### config.mk
export PLATFORM = ihp-sg13g2
export DESIGN_NAME = tomasulo_program_loader
export DESIGN_NICKNAME = d
export VERILOG_FILES = /design/src/rtl/tomasulo_pkg.sv /design/src/rtl/tomasulo_prog_mem.sv /design/src/rtl/tomasulo_program_loader.sv
export SDC_FILE = /design/constraint.sdc
export NUM_CORES = 1
export LEC_CHECK = 0
export ABC_CLOCK_PERIOD_IN_PS = 1400
export BUFFER_PORTS_ARGS = -buffer_cell sg13g2_buf_2
export CAP_MARGIN = 20
export CORE_ASPECT_RATIO = 0.7
export CORE_UTILIZATION = 25
export CTS_BUF_LIST = sg13g2_buf_2 sg13g2_buf_4 sg13g2_buf_8
export DETAILED_ROUTE_END_ITERATION = 6
export PLACE_DENSITY_LB_ADDON = 0.1
export SYNTH_ARGS = -nofsm -noshare
export SYNTH_HDL_FRONTEND = slang
export SYNTH_SLANG_ARGS = --single-unit
### constraint.sdc
create_clock -name clk -period 1.4 [get_ports clk]
set_input_delay 0.21 -clock clk [delete_from_list [all_inputs] [get_ports clk]]
set_output_delay 0.21 -clock clk [all_outputs]
set_load 0.05 [all_outputs]
### src/rtl/tomasulo_pkg.sv
// Shared definitions for the tomasulo core and its host-side program loader:
// opcode encodings, execution latencies, instruction field offsets, loader states.
package tomasulo_pkg;

  localparam logic [2:0] OP_LOAD = 3'b001;
  localparam logic [2:0] OP_ADD  = 3'b010;
  localparam logic [2:0] OP_SUB  = 3'b011;
  localparam logic [2:0] OP_MUL  = 3'b100;
  localparam logic [2:0] OP_DIV  = 3'b101;

  localparam int LAT_LOAD = 2;
  localparam int LAT_ADD  = 1;
  localparam int LAT_SUB  = 1;
  localparam int LAT_MUL  = 4;
  localparam int LAT_DIV  = 8;

  // Instruction word layout: [11:9] opcode, [8:6] dst, [5:3] src1, [2:0] src2
  localparam int OPC_LSB  = 9;
  localparam int DST_LSB  = 6;
  localparam int SRC1_LSB = 3;
  localparam int SRC2_LSB = 0;
  localparam int FIELD_W  = 3;

  typedef enum logic [2:0] {
    ST_IDLE     = 3'd0,
    ST_CORE_RST = 3'd1,
    ST_STREAM   = 3'd2,
    ST_RUN      = 3'd3,
    ST_DONE     = 3'd4
  } loader_state_t;

endpackage

### src/rtl/tomasulo_prog_mem.sv
// Host-written program store: one synchronous write port, one combinational
// read port; the loader registers the read data before it reaches the core.
module tomasulo_prog_mem #(
  parameter int DEPTH = 31,
  parameter int WIDTH = 12,
  parameter int AW    = 5
) (
  input  logic             clk,
  input  logic             i_wr_en,
  input  logic [AW-1:0]    i_wr_addr,
  input  logic [WIDTH-1:0] i_wr_data,
  input  logic [AW-1:0]    i_rd_addr,
  output logic [WIDTH-1:0] o_rd_data
);

  localparam logic [AW:0] LP_DEPTH = (AW+1)'(DEPTH);

  logic [WIDTH-1:0] r_mem [DEPTH];

  // NOTE: storage has no reset; the program survives a loader reset and
  // clearing it would only cost a wide reset fan-out for no benefit.
  always_ff @(posedge clk) begin
    if (i_wr_en) r_mem[i_wr_addr] <= i_wr_data;
  end

  assign o_rd_data = ({1'b0, i_rd_addr} < LP_DEPTH) ? r_mem[i_rd_addr] : '0;

endmodule

### src/rtl/tomasulo_program_loader.sv
// Host-side transmitter of the instruction / load_instruction / loading_complete
// protocol: resets the core, streams the stored program, then times the run.
module tomasulo_program_loader
  import tomasulo_pkg::*;
#(
  parameter int NUM_INSTRUCTIONS  = 31,
  parameter int INSTR_WIDTH       = 12,
  parameter int NUM_CYCLES        = 500,
  parameter int CYCLE_WIDTH       = $clog2(NUM_CYCLES),
  parameter int INSTRUCTION_WIDTH = $clog2(NUM_INSTRUCTIONS)
) (
  input  logic                         clk,
  input  logic                         reset,
  input  logic                         prog_wr_en,
  input  logic [INSTRUCTION_WIDTH-1:0] prog_wr_addr,
  input  logic [INSTR_WIDTH-1:0]       prog_wr_data,
  input  logic [INSTRUCTION_WIDTH:0]   prog_len,
  input  logic                         start,
  input  logic [NUM_INSTRUCTIONS-1:0]  commit_in,
  output logic                         core_reset,
  output logic [INSTR_WIDTH-1:0]       instruction,
  output logic                         load_instruction,
  output logic                         loading_complete,
  output logic                         busy,
  output logic                         done,
  output logic                         timeout,
  output logic [CYCLE_WIDTH-1:0]       cycle_count
);

  localparam logic [INSTRUCTION_WIDTH:0] LP_MAX_LEN = (INSTRUCTION_WIDTH+1)'(NUM_INSTRUCTIONS);
  localparam logic [CYCLE_WIDTH-1:0]     LP_LAST_CYCLE = CYCLE_WIDTH'(NUM_CYCLES - 1);

  loader_state_t                 r_state;
  logic [INSTRUCTION_WIDTH:0]    r_len;
  logic [INSTRUCTION_WIDTH:0]    r_ptr;
  logic                          r_core_reset;
  logic [INSTR_WIDTH-1:0]        r_instruction;
  logic                          r_load_instruction;
  logic                          r_loading_complete;
  logic                          r_busy;
  logic                          r_done;
  logic                          r_timeout;
  logic [CYCLE_WIDTH-1:0]        r_cycle_count;

  logic                          w_wr_en;
  logic [INSTR_WIDTH-1:0]        w_rd_data;
  logic [NUM_INSTRUCTIONS-1:0]   w_mask;
  logic                          w_all_commit;
  logic                          w_start_ok;

  // Host may only rewrite the program while nothing is being streamed or run.
  assign w_wr_en = prog_wr_en
                && ((r_state == ST_IDLE) || (r_state == ST_DONE))
                && ({1'b0, prog_wr_addr} < LP_MAX_LEN);

  assign w_mask       = ~({NUM_INSTRUCTIONS{1'b1}} << r_len);
  assign w_all_commit = ((commit_in & w_mask) == w_mask);
  assign w_start_ok   = start && (prog_len != '0);

  tomasulo_prog_mem #(
    .DEPTH (NUM_INSTRUCTIONS),
    .WIDTH (INSTR_WIDTH),
    .AW    (INSTRUCTION_WIDTH)
  ) u_prog_mem (
    .clk       (clk),
    .i_wr_en   (w_wr_en),
    .i_wr_addr (prog_wr_addr),
    .i_wr_data (prog_wr_data),
    .i_rd_addr (r_ptr[INSTRUCTION_WIDTH-1:0]),
    .o_rd_data (w_rd_data)
  );

  // NOTE: every register here is updated with <= so all branches see the
  // pre-edge values; a blocking write would leak into later decisions.
  always_ff @(posedge clk) begin
    if (!reset) begin
      r_state            <= ST_IDLE;
      r_len              <= '0;
      r_ptr              <= '0;
      r_core_reset       <= 1'b0;
      r_instruction      <= '0;
      r_load_instruction <= 1'b0;
      r_loading_complete <= 1'b0;
      r_busy             <= 1'b0;
      r_done             <= 1'b0;
      r_timeout          <= 1'b0;
      r_cycle_count      <= '0;
    end else begin
      case (r_state)
        ST_IDLE, ST_DONE: begin
          if (w_start_ok) begin
            r_len              <= (prog_len > LP_MAX_LEN) ? LP_MAX_LEN : prog_len;
            r_ptr              <= '0;
            r_cycle_count      <= '0;
            r_done             <= 1'b0;
            r_timeout          <= 1'b0;
            r_loading_complete <= 1'b0;
            r_core_reset       <= 1'b1;
            r_busy             <= 1'b1;
            r_state            <= ST_CORE_RST;
          end
        end

        ST_CORE_RST: begin
          // len is never zero here, so word 0 always goes out next cycle.
          r_core_reset       <= 1'b0;
          r_load_instruction <= 1'b1;
          r_instruction      <= w_rd_data;
          r_ptr              <= r_ptr + 1'b1;
          r_state            <= ST_STREAM;
        end

        ST_STREAM: begin
          if (r_ptr == r_len) begin
            r_load_instruction <= 1'b0;
            r_instruction      <= '0;
            r_loading_complete <= 1'b1;
            r_cycle_count      <= '0;
            r_state            <= ST_RUN;
          end else begin
            r_instruction <= w_rd_data;
            r_ptr         <= r_ptr + 1'b1;
          end
        end

        ST_RUN: begin
          // Commit is tested first so a coincident budget expiry reports a pass.
          if (w_all_commit) begin
            r_done    <= 1'b1;
            r_timeout <= 1'b0;
            r_busy    <= 1'b0;
            r_state   <= ST_DONE;
          end else if (r_cycle_count == LP_LAST_CYCLE) begin
            r_done    <= 1'b1;
            r_timeout <= 1'b1;
            r_busy    <= 1'b0;
            r_state   <= ST_DONE;
          end else begin
            r_cycle_count <= r_cycle_count + 1'b1;
          end
        end

        default: r_state <= ST_IDLE;
      endcase
    end
  end

  assign core_reset       = r_core_reset;
  assign instruction      = r_instruction;
  assign load_instruction = r_load_instruction;
  assign loading_complete = r_loading_complete;
  assign busy             = r_busy;
  assign done             = r_done;
  assign timeout          = r_timeout;
  assign cycle_count      = r_cycle_count;

endmodule
# Word level (Yosys, flattened, before mapping)
# Memory sizes are Yosys's and may differ from the RTL's. A register that Yosys moved wholly into a read port is not among the register bits.
# Index checks and enable logic that the tools add are counted.
# totals
reg_bits,42
mem_bits_rw,372
inputBits,58
output_inout_bits,27
wordCells,90
n_memories,1
# op_classes
addsub,2
magnitude_cmp,3
eq_ne,13
shifts,1
muxes,36
bitwise_logic,2
n_reduce_logical,21
# memory_table
name,words,word_bits,read_ports,rd_clocked_by_memory_dff,write_ports,line,source
u_prog_mem.r_mem,31,12,1,1,1,tomasulo_prog_mem.sv:18,logic [WIDTH-1:0] r_mem [DEPTH];
# op_table
operator,n
$mux W9,4
$and A31 B31 Y31,1
$eq A31 B31 Y1,1
$not A31 Y31,1
$shl A31 B6 Y31 const A,1
$pmux W9 S3,1
$mux W12,2
$pmux W12 S2,1
$mux W6,3
$pmux W6 S3,1
$mux W3,4
$pmux W1 S2,6
$pmux W3 S4,1
$reduce_and A3 Y1,4
$mux W1,11
$lt A5 B5 Y1 const B,2
$mux W5,2
$ne A2 B2 Y1 const B,5
$add A9 B1 Y9 const B,1
$eq A9 B9 Y1 const B,1
$reduce_bool A2 Y1,4
$add A6 B1 Y6 const B,1
$eq A3 B2 Y1 const B,2
$eq A6 B6 Y1,1
other kinds (12),17

# Logic depth before layout (Yosys ltp)
# depth
word_depth,6
depth_mapped,12
mapped_depth_nobuf,8

# By module
# From an unflattened synthesis, not the netlist that was laid out.
# hier_totals
cells_unflattened,1635
area_unflattened_um2,38252.5
# by_module_without_submodules
module,instances,cells_per_inst,area_each_um2,seq_area_each_um2
tomasulo_prog_mem,1,1318,33709.5,18223.8
tomasulo_program_loader,1,317,4543.0,2008.5

# Worst setup path before layout
# Ideal clock, no wire load.
# synth_timing
path_type,reg-to-reg
start,register (tool-made name)
end,"register r_instruction[0], in the netlist instruction[0]"
setup_time_ns,0.124
t_arrival_ns,1.337
required_ns,1.276
slack_ns,-0.061
path_stages_with_launch,9
n_path_buf,3
period_less_slack_ns,1.461
cell_sequence,dfrbpq_1 buf_1 buf_2 buf_2 mux4_1 mux4_1 mux2_1 a22oi_1 nor2_1
# synth_lines
item,line,source
to (signal assigned),tomasulo_program_loader.sv:108,r_instruction <= w_rd_data;
to (signal assigned),tomasulo_program_loader.sv:121,r_instruction <= w_rd_data;
to (decl),tomasulo_program_loader.sv:37,logic [INSTR_WIDTH-1:0] r_instruction;

# Worst setup path in the final report
# layout_timing
start,register r_len[1]
end,"register r_cycle_count[7], in the netlist cycle_count[7]"
# layout_between
elab_chain_len,6
elab_cells_between_ends,8
classes_between,eq/ne: 4; shift: 1; bitwise: 2; reduce/logical: 1
# layout_lines
item,line,source
from (decl),tomasulo_program_loader.sv:34,logic [INSTRUCTION_WIDTH:0] r_len;
from (signal assigned),tomasulo_program_loader.sv:92,r_len <= (prog_len > LP_MAX_LEN) ? LP_MAX_LEN : prog_len;
$shl A31 B6 Y31,tomasulo_program_loader.sv:56,assign w_mask = ~({NUM_INSTRUCTIONS{1'b1}} << r_len);
$not A31 Y31,tomasulo_program_loader.sv:56,
$and A31 B31 Y31,tomasulo_program_loader.sv:57,assign w_all_commit = ((commit_in & w_mask) == w_mask);
$eq A31 B31 Y1,tomasulo_program_loader.sv:57,
$ne A2 B2 Y1 (no line),--,
$reduce_and A5 Y1 (no line) *,--,
to (signal assigned),tomasulo_program_loader.sv:139,r_cycle_count <= r_cycle_count + 1'b1;
to (decl),tomasulo_program_loader.sv:43,logic [CYCLE_WIDTH-1:0] r_cycle_count;
# Mark *: on every way between the ends. The rest lies on a longest branch, timed or not.
# A chain may end at the register's enable or synchronous reset.

==> impl_metrics.yaml <==
place:
  gp_congestion: 0.442
  hpwl_mm: 64.7
  port-buffer-count: 84
timing:
  tns_ns: -2.50
  relSlewSlack_pct: 88.5
  drv_fanout: 0
  setup_viol: 31
  whs_ns: 0.0873
  rsz0062_at_grt: "true"
  setup_ws_ns: -0.184
  finalHoldViolCount: 0
  layout_min_cycle_time_ns: 1.58
  fmax_mhz: 631
  drv_slew: 0
  post-route-period-util_pct: 113
  fin_worst_skew_ns: 0.0164
  worst_pin_slew_ns: 0.289
clocking:
  cts.clk_slew.worst_paths_ns: 0.04
  cts_tree: "done"
  worstSkewPairLatency_ns: 0.34
  cts_buffers: 62
  h-tree-depth: 3
  cts_buffer_depth: 3
  ctsRootBufferMaster: "buf_8"
  numClockSinks: 418
status:
  status: "finished, violations left"
  violations: "negative setup slack"
synthesis:
  yosys.cell_types.count: 39
  synthCells: 1466
  yosysWarningCount: 1
  synthTopCellsByArea: "dfrbpq_1, mux2_1, mux4_1, buf_1, buf_2"
  synthFlopType: "dfrbpq_1"
  ys_seq_area_share_pct: 56.2
  netlist_area_sq_um: 36400
  yosysTopAreaCellShare_pct: 56.2
  ys_ff_latch: 418
  avgSynthCellArea_sq_um: 24.8
  synth_top_area_cell: "dfrbpq_1"
die:
  core_area_sq_um: 145000
  die_area_sq_um: 174000
  fp.dieW_um: 491
  fp.dieH_um: 354
  io_pins: 85
  num_tap_cells: 0
  fp-row-count: 84
  start_util_pct: 25.2
hold_path:
  min_from: "start"
  holdPathEnd: "r_len[4]"
  holdPathStages: 3
  hold_path_class: "in2reg"
detailed_routing:
  drc: 0
  drtIter0Drc: 331
  wire_per_inst_um: 38.8
  drt_pass1_iterations: 6
  routed_via_density: 5.75
  vias: 12600
  route.antenna.remaining_nets: 0
  wl_mm: 84.9
cells_and_area:
  areaGrowthSynthToFinish_pct: 22.4
  final_cell_mix: "tiehi, dfrbpq_1, mux2_1, buf_2, buf_1"
  final_common_cell: "tiehi"
  drive_above_1_share_pct: 18.3
  fillerInstances: 9286
  final_core_util_pct: 30.8
  final_net_count: 2246
  antenna_cells: 0
setup_path:
  r2r-end: "cycle_count[7]"
  required_ns: 1.61
  start_kind: "register"
  worst_ep_arrival_time_ns: 1.80
  crit_fanout: 5
  critical_path_class: "reg2reg"
  r2r_setup_slack_ns: -0.18
  cp-end-kind: "register"
  rr_worst_depth: 10
  rr_startpoint: "r_len[1]"
global_route:
  grt_pass1_wl_mm: 121
  grt_pass1_vias: 14600
  grt_max_degree: 9
  grt_overflow_total: 0
  grt_use_total_pct: 6.28
  antenna_found_initial: 0
run:
  drv_cap: 0
pwr:
  p_leak_nw: 6520
  p_per_area_nw_per_um2: 685
  vdd_drop_max_mv: 13.3
## kinds of logic after synthesis
logic type	after synthesis	share of synthesized area, %
compound gates	134	3.63
buf+inv	182	4.55
mux	488	29.7
other cells	1	0.0199
flops	418	56.2
simple gates	237	5.66
xor+xnor	6	0.239
## metrics by stage
stage	std cells	area (sq um)	total power [W]	setup WS, ns
floorplan	1883	39500	0.0223	0.00101
global placement	2103	42200	0.0239	-0.277
detailed placement	2103	42200	0.0239	-0.257
CTS	2186	44400	0.0307	-0.175
global route	2190	44600	0.0317	-0.307
finish	2190	44600	0.0305	-0.184
## Yosys cell counts, types with 2 or more instances
cell	number
a21o_1	6
a21oi_1	50
a21oi_2	2
a221oi_1	6
a22oi_1	21
and2_1	11
and3_1	3
buf_1	90
buf_16	2
buf_2	59
buf_4	11
buf_8	6
dfrbpq_1	418
inv_1	13
mux2_1	390
mux4_1	98
nand2_1	51
nand2_2	2
nand2b_1	20
nand3_1	9
nand4_1	7
nor2_1	67
nor2_2	5
nor2b_1	27
nor3_1	14
nor4_2	4
o21ai_1	48
or2_1	8
or3_1	2
or4_1	2
xor2_1	6
## repair_timing
action,4_1_cts,5_1_grt
setup buffers,20,4
setup endpoints to repair,87,114
hold buffers,0,0
resized for setup,76,33
pin swaps,42,27
## worst max-delay path: stages, from the launching register on
cell and delay (ns):
dfrbpq_2 0.22, o21ai_1 0.14, buf_1 0.12, nand2_2 0.05, a22oi_1 0.10, a21oi_2 0.11, or4_1 0.29, buf_8 0.11
buf_1 0.07, a221oi_1 0.14, o21ai_1 0.09
## registers in the layout (all words and copies together), names as in the netlist, named ones only
name and flops:
busy 1, r_len 5, u_prog_mem.r_mem 372, core_reset 1, done 1, load_instruction 1
loading_complete 1, timeout 1, r_ptr 6, r_state 3, cycle_count 9, instruction 12
## worst max path at each step
stage / startpoint / to / slack [ns] / cells past startpoint
3_3_place_gp: r_len[2] / cycle_count[4] / -0.28 / 11
2_1_floorplan: r_len[1] / cycle_count[2] / 0.001 / 10
3_5_place_dp: r_len[2] / cycle_count[2] / -0.26 / 10
6_report: r_len[1] / cycle_count[7] / -0.18 / 10
4_1_cts: r_len[1] / cycle_count[2] / -0.17 / 10
5_1_grt: r_len[1] / cycle_count[3] / -0.31 / 10
## power by group
group          switching [W]  total (W)  internal [W]
sequential          0.000783     0.0197        0.0190
clock                0.00322    0.00666       0.00343
combinational        0.00175    0.00414       0.00239
## layout make-up
cell class | count | area, sq um | share of cell area, %
clock buffers | 65 | 1530 | 3.44
inverters | 14 | 79.8 | 0.179
tie cells | 418 | 3030 | 6.80
repair buffers | 409 | 4950 | 11.1
flip-flops and latches | 418 | 20500 | 46.0
multi-input cells | 865 | 14500 | 32.5
clock inverters | 1 | 18.1 | 0.0407
## metal layers
metal   up-vias  track usage (%)  routed length, um
Metal1     6754                -                  -
Metal2     5807             12.4              38900
Metal3       38             12.6              45900
Metal4        0                0                171
Metal5        -                0                  0
Note: power is estimated with default switching activity, not from simulation.
